**src/rtl/pcie_phy_tx_framer.sv**
```systemverilog
// PCIe PHY transmit framer: STP/END packet framing, word padding, periodic SKP
// ordered sets and logical idle, striped one symbol per cycle across LANES lanes.
module pcie_phy_tx_framer #(
    parameter int LANES        = 4,
    parameter int SKP_INTERVAL = 1180
) (
    input  logic               CLK,
    input  logic               RESET,
    input  logic [7:0]         IN_DATA,
    input  logic               IN_VALID,
    input  logic               IN_LAST,
    output logic               IN_READY,
    output logic [LANES*8-1:0] DATA_OUT,
    output logic [LANES-1:0]   CONTROL_OUT,
    output logic               OUT_VALID,
    output logic               UNDERRUN
);

    localparam int LW = (LANES > 1) ? $clog2(LANES) : 1;
    localparam int TW = (SKP_INTERVAL > 1) ? $clog2(SKP_INTERVAL) : 1;
    localparam logic [LW-1:0] LAST_LANE = LW'(LANES - 1);
    localparam logic [TW-1:0] TIMER_MAX = TW'(SKP_INTERVAL - 1);

    localparam logic [7:0] SYM_STP  = 8'hFB;
    localparam logic [7:0] SYM_END  = 8'hFD;
    localparam logic [7:0] SYM_EDB  = 8'hFE;
    localparam logic [7:0] SYM_PAD  = 8'hF7;
    localparam logic [7:0] SYM_COM  = 8'hBC;
    localparam logic [7:0] SYM_SKP  = 8'h1C;
    localparam logic [7:0] SYM_IDLE = 8'h00;

    typedef enum logic [2:0] {
        S_IDLE, S_STP, S_DATA, S_END, S_PAD, S_SKP, S_DRAIN
    } state_t;

    state_t               state_q, state_d;
    logic [LW-1:0]        lane_q, lane_d;
    logic [TW-1:0]        timer_q, timer_d;
    logic                 skp_pending_q, skp_pending_d;
    logic [1:0]           skp_word_q, skp_word_d;
    logic [LANES*8-1:0]   stage_q, stage_d;
    logic [LANES-1:0]     kstage_q, kstage_d;
    logic [LANES*8-1:0]   data_out_q;
    logic [LANES-1:0]     ctrl_out_q;
    logic                 out_valid_q;
    logic                 underrun_q, underrun_d;

    logic       last_lane, timer_wrap, decide, start_ok, enter_skp, sym_k;
    logic [7:0] sym_data;

    assign last_lane  = (lane_q == LAST_LANE);
    assign timer_wrap = (timer_q == TIMER_MAX);

    always_comb begin
        state_d    = state_q;
        skp_word_d = skp_word_q;
        sym_data   = SYM_IDLE;
        sym_k      = 1'b0;
        underrun_d = 1'b0;
        decide     = 1'b0;
        case (state_q)
            S_IDLE: decide = last_lane;
            S_STP: begin
                sym_data = SYM_STP;
                sym_k    = 1'b1;
                state_d  = S_DATA;
            end
            S_DATA: begin
                if (IN_VALID) begin
                    sym_data = IN_DATA;
                    if (IN_LAST) state_d = S_END;
                end else begin
                    sym_data   = SYM_EDB;
                    sym_k      = 1'b1;
                    underrun_d = 1'b1;
                    state_d    = S_DRAIN;
                end
            end
            S_END: begin
                sym_data = SYM_END;
                sym_k    = 1'b1;
                if (last_lane) decide = 1'b1;
                else           state_d = S_PAD;
            end
            S_PAD: begin
                sym_data = SYM_PAD;
                sym_k    = 1'b1;
                decide   = last_lane;
            end
            S_DRAIN: begin
                if (IN_VALID && IN_LAST) begin
                    if (last_lane) decide = 1'b1;
                    else           state_d = S_PAD;
                end
            end
            S_SKP: begin
                sym_data = (skp_word_q == 2'd0) ? SYM_COM : SYM_SKP;
                sym_k    = 1'b1;
                if (last_lane) begin
                    skp_word_d = skp_word_q + 2'd1;
                    decide     = (skp_word_q == 2'd3);
                end
            end
            default: state_d = S_IDLE;
        endcase

        // A byte accepted in DRAIN is the aborted packet's tail, not a new packet request.
        start_ok  = IN_VALID && (state_q != S_DRAIN);
        enter_skp = decide && skp_pending_q;
        if (decide) state_d = skp_pending_q ? S_SKP : (start_ok ? S_STP : S_IDLE);

        skp_pending_d = (skp_pending_q | timer_wrap) & ~enter_skp;
        timer_d       = timer_wrap ? '0 : timer_q + 1'b1;
        lane_d        = last_lane ? '0 : lane_q + 1'b1;

        stage_d  = stage_q;
        kstage_d = kstage_q;
        stage_d[8*int'(lane_q) +: 8] = sym_data;
        kstage_d[lane_q]             = sym_k;
    end

    always_ff @(posedge CLK) begin
        if (RESET) begin
            state_q       <= S_IDLE;
            lane_q        <= '0;
            timer_q       <= '0;
            skp_pending_q <= 1'b0;
            skp_word_q    <= '0;
            stage_q       <= '0;
            kstage_q      <= '0;
            data_out_q    <= '0;
            ctrl_out_q    <= '0;
            out_valid_q   <= 1'b0;
            underrun_q    <= 1'b0;
        end else begin
            state_q       <= state_d;
            lane_q        <= lane_d;
            timer_q       <= timer_d;
            skp_pending_q <= skp_pending_d;
            skp_word_q    <= skp_word_d;
            stage_q       <= stage_d;
            kstage_q      <= kstage_d;
            out_valid_q   <= last_lane;
            underrun_q    <= underrun_d;
            if (last_lane) begin
                data_out_q <= stage_d;
                ctrl_out_q <= kstage_d;
            end
        end
    end

    assign IN_READY    = !RESET && ((state_q == S_DATA) || (state_q == S_DRAIN));
    assign DATA_OUT    = data_out_q;
    assign CONTROL_OUT = ctrl_out_q;
    assign OUT_VALID   = out_valid_q;
    assign UNDERRUN    = underrun_q;

endmodule

```
**config.mk**
```make
export PLATFORM = ihp-sg13g2
export DESIGN_NAME = pcie_phy_tx_framer
export DESIGN_NICKNAME = d
export VERILOG_FILES = /design/src/rtl/pcie_phy_tx_framer.sv
export SDC_FILE = /design/constraint.sdc
export NUM_CORES = 1
export LEC_CHECK = 0
export ABC_AREA = 1
export BUFFER_PORTS_ARGS = -buffer_cell sg13g2_buf_4
export CAP_MARGIN = 20
export CORE_UTILIZATION = 55
export CTS_BUF_LIST = sg13g2_buf_8 sg13g2_buf_16
export CTS_CLUSTER_SIZE = 6
export DETAILED_ROUTE_END_ITERATION = 12
export PLACE_DENSITY = 0.84
export SETUP_SLACK_MARGIN = 0.3
export SYNTH_ARGS = -nofsm -noshare
export SYNTH_HDL_FRONTEND = slang
export SYNTH_SLANG_ARGS = --single-unit
```
**constraint.sdc**
```tcl
create_clock -name CLK -period 1.4 [get_ports CLK]
set_clock_uncertainty 0.2 [all_clocks]
set_input_delay 0.42 -clock CLK [delete_from_list [all_inputs] [get_ports CLK]]
set_output_delay 0.42 -clock CLK [all_outputs]
set_load 0.05 [all_outputs]
```
After elaboration in Yosys (flattened, before gate mapping). Cells that the tools add are included.

Output and inout bits: 39. Word-level logic and storage cells: 74. Input bits: 12. Register bits: 93.

Equal/unequal tests: 13. Muxes and demuxes: 21. Add/subtract/negate cells: 4. Shifts and indexed selects: 2. Reduce and logical (&&, ||, !) cells: 17. Order comparisons: 2. Bitwise gates (word level): 4.

Operators by type and width (count): 8-bit one-hot mux with 5 select lines (1); 5-bit negator with 33-bit output (1); 8-bit by 33-bit variable shift with 32-bit output (first input constant) (1); 8-bit by 33-bit variable part select with 32-bit output (1); 32-bit bitwise mux (1); 3-bit two-way mux (6); 8-bit two-way mux (2); 3-bit one-hot mux with 5 select lines (1); 11-bit by 1-bit adder with 11-bit output (second input constant) (1); 11-bit == test (second input constant) (1); 3-bit == test (second input constant) (3); 2-bit OR reduction (4); 3-bit by 2-bit == test with 1-bit output (second input constant) (2); 1-bit two-way mux (6); 3-bit != test (second input constant) (2); 1-bit logical AND (5); 2-bit by 1-bit adder with 2-bit output (second input constant) (2); 4-bit bitwise mux (1); 2-bit == test (second input constant) (2); 4-bit != test (second input constant) (1); 1-bit one-hot mux with 4 select lines (1); 4-bit OR reduction (1); 3-bit by 1-bit == test with 1-bit output (second input constant) (1); 3-bit logical NOT (1); other kinds (14) (15).

Depth between registers and ports, before layout. Gate-level depths: netlist of the first run.

Depth after elaboration: 7. Gate-level depth with buffers: 11. Gate-level depth less buffers: 11.

Worst setup path before layout of the first run. OpenSTA, ideal clock, no wires.

Path kind: input to output. Start point: input port RESET. End point: output port IN_READY. Path buffers: 1. Setup slack: -0.285 ns. Stages on the path: 2. Arrival time: 1.065 ns. Cells stage by stage: buf_1 > nor3_1.

Cells in the longest elaborated chain, start to end: 2.

RTL lines: start, declared (line 8) `input logic RESET,`; 1-bit logical NOT (line 152) `assign IN_READY = !RESET && ((state_q == S_DATA) || (state_q == S_DRAIN));`; 1-bit logical AND (line 152); end, declared (line 12) `output logic IN_READY,`.

Every way passes these cells.

Final worst setup path of the first run.
Start point: register state_q[1]. End point: register stage_q[5].

Cells in the longest elaborated chain, start to end: 4.

RTL lines: start, declared (line 36) `state_t state_q, state_d;`; start signal, assigned (line 136) `state_q <= state_d;`; 3-bit == test (tied with other cells) (line 61) `case (state_q)`; 8-bit one-hot mux with 5 select lines (*) (line 61); 8-bit by 33-bit variable part select with 32-bit output (*) (line 118) `stage_d[8*int'(lane_q) +: 8] = sym_data;`; 32-bit bitwise mux (*) (line 118); end signal, assigned (line 141) `stage_q <= stage_d;`; end, declared (line 41) `logic [LANES*8-1:0] stage_q, stage_d;`.

Every way passes the cells marked *; elsewhere a longest branch is shown, timed or not. A chain may end at the register's enable or synchronous reset.

==> results.rst, run 1 <==
.. list-table::
   :header-rows: 1

   * - Metric
     - Value
   * - Result of the run
     - complete, but fails checks
   * - Violations in the final reports
     - fanout limit, setup timing
   * - Share of post-route cells with drive strength above 1
     - between 40 and 50%
   * - Clk slew on worst S/H paths
     - ~0.030 ns
   * - Nature of the critical path endpoint
     - flop
   * - Metal4 usage in global routing
     - less than 1%
   * - Total gr overflow
     - 0
   * - Clock insertion delay at the later pin of the skew report
     - 0.30 ns
   * - Hold Buf Count CTS
     - 0
   * - RR Startpoint
     - state_q[1]$_SDFFE_PP0P_
   * - Iteration-0 DRC count of the detailed router
     - 689
   * - Pre-CTS setup slack
     - -0.00320 ns
   * - Total leakage power
     - between 150 and 200 nW
   * - DP HPWL
     - 10.1 mm
   * - Max-cap viol count
     - 0
   * - Sinks on the clock net
     - 84
   * - Cell type contributing the most total cell area after synthesis
     - sg13g2_dfrbpq_1
   * - Sequential cell fraction of total power
     - 43.2%
   * - Via count of the first global-routing pass
     - approximately 3700
   * - Vias per cell
     - 6.36
   * - Yosys warning count
     - 1
   * - Worst-path maximum fanout
     - 6
   * - Initial Utilization
     - 57.0%
   * - Post-route clock period utilization
     - 106%
   * - Signed area change from the synthesized netlist to the final layout
     - 65.3%
   * - Combinational fraction of design power
     - 26.2%
   * - Top post-synthesis cells by count
     - sg13g2_dfrbpq_1, sg13g2_nor2_1, sg13g2_nand2_1, sg13g2_a21oi_1, sg13g2_inv_1
   * - F_max
     - 676 MHz
   * - All-layer global routing usage
     - 10.5%
   * - Top area cells in the synthesized netlist
     - sg13g2_dfrbpq_1, sg13g2_nor2_1, sg13g2_nand2_1
   * - Detailed-route wire length per cell
     - 32.0 um
   * - Unrepaired setup endpoints after global routing
     - yes
   * - Floorplan row count
     - 29
   * - H-tree lvl count
     - 4
   * - Post-route DRC
     - 0
   * - CP arrival
     - approximately 1.4 ns
   * - Tapcells inserted
     - 0
   * - Syn Area/Cell
     - 15.6 um2
   * - Tightest Pin Transition
     - 0.269 ns
   * - Global-route wire length before repair
     - 25.5 mm
   * - Sw frac
     - 27.6%
   * - Number of stages on the worst hold path
     - 2
   * - Most numerous cell on the critical path
     - sg13g2_nand2_2
   * - Final critical-path required period
     - 1.48 ns
   * - Share of synthesized area occupied by flip-flops and latches
     - around 59%
   * - Post-Syn Area
     - 7020 um2
   * - Count of pins on the block boundary
     - between 50 and 60
   * - Slew margin rel.
     - 89.3%
   * - Type of element launching the critical path
     - flop
   * - Cell with the most instances after synthesis
     - sg13g2_dfrbpq_1
   * - Reg2reg setup slack
     - -0.08 ns
   * - Final Net Count
     - between 700 and 800
   * - Number of antenna violations at the first check in global routing
     - 0
   * - Final Total Pwr
     - 8.54 mW
   * - Number of detailed-routing iterations run before antenna repair
     - 8
   * - Largest net degree at the start of global routing
     - 17
   * - PortBufs
     - 50
   * - Routability-driven placement congestion ratio
     - approximately 0.48
   * - Max clock buf depth
     - 2
   * - CP Cell Sequence
     - inv_4, buf_1, buf_8, nand2_2, o21ai_1, a21oi_2, nand2_2, buf_2, nor2_1, nor3_1
   * - Final setup vio count
     - 16
   * - Worst R2R End
     - stage_q[5]$_SDFF_PP0_
   * - Num CTS Buffers
     - 17
   * - R2r worst-path depth
     - 10
   * - Final WL
     - 23.6 mm
   * - Capture point of the worst path
     - stage_q[5]$_SDFF_PP0_
   * - Metal2 routing resource usage after global routing
     - 31.2%
   * - Design internal power
     - 6.18 mW
   * - Final hold vios
     - 0
   * - Proportion of power drawn by the clock network
     - 30.7%
   * - Number of diodes
     - 0
   * - Count of final max-slew check failures
     - 0
   * - Cell count after synthesis
     - 449
   * - Type of the setup path with the least slack
     - reg2reg
   * - Metal3 track demand over resource
     - 12.8%
   * - TritonCTS clock tree
     - built
   * - Area share of the largest cell type after synthesis
     - 58.7%
   * - Power density over the cells
     - 736 nW/um2
   * - Primary FF master, synth
     - sg13g2_dfrbpq_1
   * - Largest stage delay on the critical path
     - 0.19 ns
   * - Die height
     - ~150 um
   * - Full die area
     - 21900 um2
   * - Core Box Area
     - 12300 um2
   * - Count of nets left with antenna violations after detail routing
     - 0
   * - Most Used Layer, Global Route
     - Metal2
   * - Data required time at the worst endpoint
     - between 1 and 1.5 ns
   * - Net load switching power
     - approximately 2.4 mW
   * - Standard cell with the maximum stage delay on the critical path
     - sg13g2_dfrbpq_2
   * - Maximum vdd drop
     - around 22000 uV
   * - Hold crit path type
     - in2reg
   * - Total via count in the routed design
     - between 4000 and 5000
   * - CTS Root Cell
     - sg13g2_buf_8
   * - Overall die width
     - between 100 and 150 um
   * - Number of max-fanout violations in the final report
     - 1
   * - Hold slack final
     - 0.0943 ns
   * - Cell variety after synth
     - 24
   * - Flop and latch count out of synthesis
     - 84
   * - Setup slack of the critical path after layout
     - -0.0793 ns
   * - Crit. Startpoint
     - state_q[1]$_SDFFE_PP0P_
-- routing by layer --
metal   routed length [um]  vias up
Metal1                   -     2002
Metal2               12400     2236
Metal3                7720      445
Metal4                3460       14
Metal5                  66        -
-- critical path, delay by kind of cell, from the launching register on --
family,cells,cell delay [ns]
compound gates,2,0.27
buf+inv,4,0.31
flops,1,0.19
simple gates,4,0.35
-- power by group through the flow --
stage          Sequential [mW]  Clock (mW)  Combinational [mW]
2_1_floorplan             3.71           0               0.784
3_3_place_gp              3.68           0                1.18
3_5_place_dp              3.69           0                1.22
4_1_cts                   3.66        2.54                1.63
5_1_grt                   3.70        2.72                2.37
6_report                  3.69        2.62                2.23
-- logic make-up after synthesis --
| kind of cell | after synthesis | share of synthesized area [%] |
|---|---|---|
| buf+inv | 69 | 6.23 |
| simple gates | 221 | 25.3 |
| flops | 84 | 58.7 |
| xor+xnor | 1 | 0.207 |
| other cells | 1 | 0.103 |
| compound gates | 73 | 9.46 |
-- metrics by stage --
step	util [%]	setup TNS (ns)	cells	area, um2
4_1_cts	86.3	-0.0313	699	10600
5_1_grt	94.2	-3.09	739	11600
6_report	94.2	-0.576	739	11600
3_3_place_gp	69.3	0	603	8530
2_1_floorplan	-	0	532	7700
3_5_place_dp	69.3	-0.00320	603	8530
-- worst min path at each step --
stage                                     start                     to
after global placement    timer_q[0]$_SDFF_PP0_  timer_q[0]$_SDFF_PP0_
after detailed placement  timer_q[0]$_SDFF_PP0_  timer_q[0]$_SDFF_PP0_
after global routing                      RESET    UNDERRUN$_SDFF_PP0_
after floorplan           timer_q[0]$_SDFF_PP0_  timer_q[0]$_SDFF_PP0_
after CTS                                 RESET    UNDERRUN$_SDFF_PP0_
final                                     RESET    UNDERRUN$_SDFF_PP0_
-- cell usage in the layout, fill, tap and decap left out, types with 19 or more instances in the layout --
cell             netlist  layout
sg13g2_buf_1          21      97
sg13g2_tiehi           1      84
sg13g2_buf_8           0      59
sg13g2_nor2_1         82      55
sg13g2_nand2_2         1      48
sg13g2_dfrbpq_2        0      46
sg13g2_inv_1          41      41
sg13g2_dfrbpq_1       84      38
sg13g2_nand3_1        32      32
sg13g2_nor2_2          3      30
sg13g2_a21oi_2         0      29
sg13g2_buf_2           2      28
sg13g2_o21ai_1        22      22
sg13g2_a21oi_1        50      21
sg13g2_buf_16          0      19
-- cell type report --
type | instances | area, um2
flip-flops and latches | 84 | 4200
multi-input cells | 295 | 3010
repair buffers | 198 | 2640
clock buffers | 17 | 749
fillers | 243 | 717
tie cells | 84 | 610
inverters | 46 | 312
clock inverters | 15 | 81.6
-- flip-flops by register name (all words and copies together) (netlist names) --
signal,flops
CONTROL_OUT,4
DATA_OUT,32
OUT_VALID,1
UNDERRUN,1
kstage_q,3
lane_q,2
skp_pending_q,1
skp_word_q,2
stage_q,24
state_q,3
timer_q,11
-- repair_timing --
action | in CTS | in global routing
cloned | 0 | 0
setup endpoints to repair | 112 | 114
pin swaps | 19 | 36
resized for setup | 171 | 124
setup buffers | 64 | 40
hold endpoints to repair | 0 | 0
No activity file was read; power rests on OpenSTA's default activity.
==> run 2, diff against run 1 <==
--- a/config.mk
+++ b/config.mk
@@ -8,6 +8,7 @@
 export ABC_AREA = 1
 export BUFFER_PORTS_ARGS = -buffer_cell sg13g2_buf_4
 export CAP_MARGIN = 20
+export CORE_ASPECT_RATIO = 2
 export CORE_UTILIZATION = 55
 export CTS_BUF_LIST = sg13g2_buf_8 sg13g2_buf_16
 export CTS_CLUSTER_SIZE = 6
==> constraint.sdc (replaced) <==
create_clock -name CLK -period 1.67 [get_ports CLK]
set_clock_uncertainty 0.2 [all_clocks]
set_input_delay 0.501 -clock CLK [delete_from_list [all_inputs] [get_ports CLK]]
set_output_delay 0.501 -clock CLK [all_outputs]
set_load 0.05 [all_outputs]
==> run 2 against run 1 <==
Effect of this change:
- the flow finishes with violations (fanout limit)
- worst hold slack got worse by 0.0084 ns
- global-route usage fell by 1.6 points
- die area rose by 2.2%
- critical path depth fell by 6
- utilization fell by 16 points
- worst setup slack improved by 0.26 ns
- sequential cell count did not move
- cell area fell by 17%
- register-to-register slack improved by 0.37 ns
- first-iteration DRC count fell by 53%
- routed wire length fell by 41%
- non-clock buffer count fell by 89
- critical path type is now reg2out
==> results.rst, run 2 (synthesis results as in run 1) <==
.. list-table::
   :header-rows: 1

   * - Metric
     - Value
   * - Type of element launching the critical path
     - flop
   * - Largest stage delay on the critical path
     - 0.20 ns
   * - Vias per cell
     - about 5.5
   * - H-tree lvl count
     - 4
   * - Sequential cell fraction of total power
     - 47.7%
   * - R2r worst-path depth
     - 12
   * - Initial Utilization
     - 57.2%
   * - All-layer global routing usage
     - 8.84%
   * - Final setup vio count
     - 0
   * - TritonCTS clock tree
     - built
   * - Standard cell with the maximum stage delay on the critical path
     - sg13g2_dfrbpq_2
   * - Number of antenna violations at the first check in global routing
     - 0
   * - Number of detailed-routing iterations run before antenna repair
     - 4
   * - RR Startpoint
     - state_q[1]$_SDFFE_PP0P_
   * - Clock insertion delay at the later pin of the skew report
     - 0.29 ns
   * - DP HPWL
     - ~10 mm
   * - Final Net Count
     - roughly 650
   * - Net load switching power
     - 1.53 mW
   * - Post-route DRC
     - 0
   * - Nature of the critical path endpoint
     - output pin
   * - Setup TNS after final layout
     - 0 ns
   * - Max FFs per register
     - 32
   * - Hold Buf Count CTS
     - 0
   * - Design internal power
     - roughly 4.9 mW
   * - Final WL
     - 13.9 mm
   * - Worst R2R End
     - state_q[0]$_SDFFE_PP0P_
   * - F_max
     - 670 MHz
   * - Share of post-route cells with drive strength above 1
     - between 15 and 20%
   * - Total gr overflow
     - 0
   * - Overall die width
     - 115 um
   * - Most numerous cell on the critical path
     - sg13g2_buf_8
   * - Iteration-0 DRC count of the detailed router
     - 321
   * - CTS Root Cell
     - sg13g2_buf_8
   * - Reg2reg setup slack
     - 0.29 ns
   * - Tapcells inserted
     - 0
   * - CP arrival
     - 0.79 ns
   * - Commonest non-fill, non-tap cell in the layout
     - sg13g2_tiehi
   * - Violations in the final reports
     - fanout limit
   * - Full die area
     - between 20000 and 25000 um2
   * - CP Cell Sequence
     - inv_4, buf_8, nor3_2, buf_8
   * - Count of nets left with antenna violations after detail routing
     - 0
   * - Num CTS Buffers
     - 17
   * - Number of max-fanout violations in the final report
     - 1
   * - Sinks on the clock net
     - 84
   * - Min-Delay Startpoint
     - timer_q[0]$_SDFF_PP0_
   * - Unrepaired setup endpoints after global routing
     - yes
   * - Core Box Area
     - 12300 um2
   * - Signed area change from the synthesized netlist to the final layout
     - 36.9%
   * - Sw frac
     - 23.9%
   * - Total via count in the routed design
     - 3532
   * - Final hold vios
     - 0
   * - Combinational fraction of design power
     - 19.7%
   * - Power density over the cells
     - approximately 670 nW/um2
   * - Maximum vdd drop
     - 8840 uV
   * - Floorplan row count
     - between 40 and 50
   * - PortBufs
     - 50
   * - Result of the run
     - complete, but fails checks
   * - Min-Delay Endpoint
     - timer_q[0]$_SDFF_PP0_
   * - Number of diodes
     - 0
   * - Max-cap viol count
     - 0
   * - Post-route clock period utilization
     - around nine tenths
   * - Slew margin rel.
     - 90.2%
   * - Count of pins on the block boundary
     - 51
   * - Commonest cells after routing, fill and taps aside
     - sg13g2_tiehi, sg13g2_dfrbpq_1, sg13g2_nor2_1
   * - Detailed-route wire length per cell
     - 21.5 um
   * - Final Total Pwr
     - 6.43 mW
   * - Type of the setup path with the least slack
     - reg2out
   * - Max clock buf depth
     - 2
   * - Die height
     - 195 um
   * - Number of fill cells
     - 486
   * - Global-route wire length before repair
     - 21.9 mm
   * - Total leakage power
     - 241 nW
   * - Hold crit path type
     - reg2reg
   * - Clk slew on worst S/H paths
     - about 0.030 ns
   * - Count of final max-slew check failures
     - 0
   * - Largest net degree at the start of global routing
     - 17
   * - Routability-driven placement congestion ratio
     - 0.498
   * - Final critical-path required period
     - 1.49 ns
   * - Via count of the first global-routing pass
     - 3391
   * - Proportion of power drawn by the clock network
     - 32.5%
   * - Worst-path maximum fanout
     - 2
   * - Number of stages on the worst hold path
     - 1
   * - Tightest Pin Transition
     - 0.245 ns
   * - Data required time at the worst endpoint
     - ~0.97 ns
==> run 2: cell types whose count changed in the layout (fill, tap and decap cells not counted), sizes merged <==
cell,before,now
buf,215,126
inv,61,58
==> run 2: layout make-up <==
type / count / area, um2 / share of cell area (%)
Multi-Input combinational cell: 295 / 2540 / 26.5
Inverter: 46 / 272 / 2.83
Clock inverter: 12 / 65.3 / 0.680
Sequential cell: 84 / 4120 / 42.9
Tie cell: 84 / 610 / 6.35
Timing Repair Buffer: 109 / 1240 / 12.9
Clock buffer: 17 / 749 / 7.80
==> run 2: power groups by stage <==
| stage | combinational [mW] | sequential [mW] | clock (mW) |
|---|---|---|---|
| floorplan | 0.644 | 3.10 | 0 |
| detailed placement | 1.04 | 3.09 | 0 |
| finish | 1.27 | 3.07 | 2.09 |
| global route | 1.40 | 3.08 | 2.20 |
| global placement | 1.01 | 3.08 | 0 |
| CTS | 1.12 | 3.07 | 2.12 |
==> run 2: how the worst max path moves through the flow <==
stage,endpoint,slack (ns),depth (start not counted),from
floorplan,IN_READY,0.14,2,RESET
global placement,state_q[0]$_SDFFE_PP0P_,0.16,10,IN_VALID
detailed placement,state_q[0]$_SDFFE_PP0P_,0.10,10,IN_VALID
CTS,IN_READY,0.17,4,state_q[1]$_SDFFE_PP0P_
global route,IN_READY,0.13,4,state_q[1]$_SDFFE_PP0P_
finish,IN_READY,0.18,4,state_q[1]$_SDFFE_PP0P_
==> run 2: repair_timing <==
| action | 4_1_cts | 5_1_grt |
|---|---|---|
| resized for setup | 7 | 32 |
| pin swaps | 5 | 6 |
| setup endpoints to repair | 34 | 39 |
| setup buffers | 7 | 12 |
| endpoints found under the hold margin | 0 | 0 |
==> run 2: layer usage <==
metal | GRT usage (%) | up-vias | wire length (um)
Metal1 | - | 1814 | -
Metal2 | 25.5 | 1565 | 8260
Metal3 | 10.6 | 151 | 4680
Metal4 | 0.597 | 2 | 924
Metal5 | 0 | - | 18
==> run 2: critical path, delay by kind of cell, from the launching register on <==
kind          cells  cell delay (ns)
buf+inv           3             0.21
simple gates      1             0.09
flops             1             0.20
==> run 2: per-stage QoR <==
| step | instance area [um2] | util (%) | std cells | setup WS (ns) | hold slack, ns |
|---|---|---|---|---|---|
| 2_1_floorplan | 7660 | - | 532 | 0.140 | 0.0456 |
| 3_3_place_gp | 8470 | 69.0 | 599 | 0.159 | 0.0602 |
| 3_5_place_dp | 8470 | 69.0 | 599 | 0.103 | 0.0705 |
| 4_1_cts | 9390 | 76.5 | 635 | 0.166 | 0.0792 |
| 5_1_grt | 9600 | 78.2 | 647 | 0.133 | 0.103 |
| 6_report | 9600 | 78.2 | 647 | 0.177 | 0.0858 |
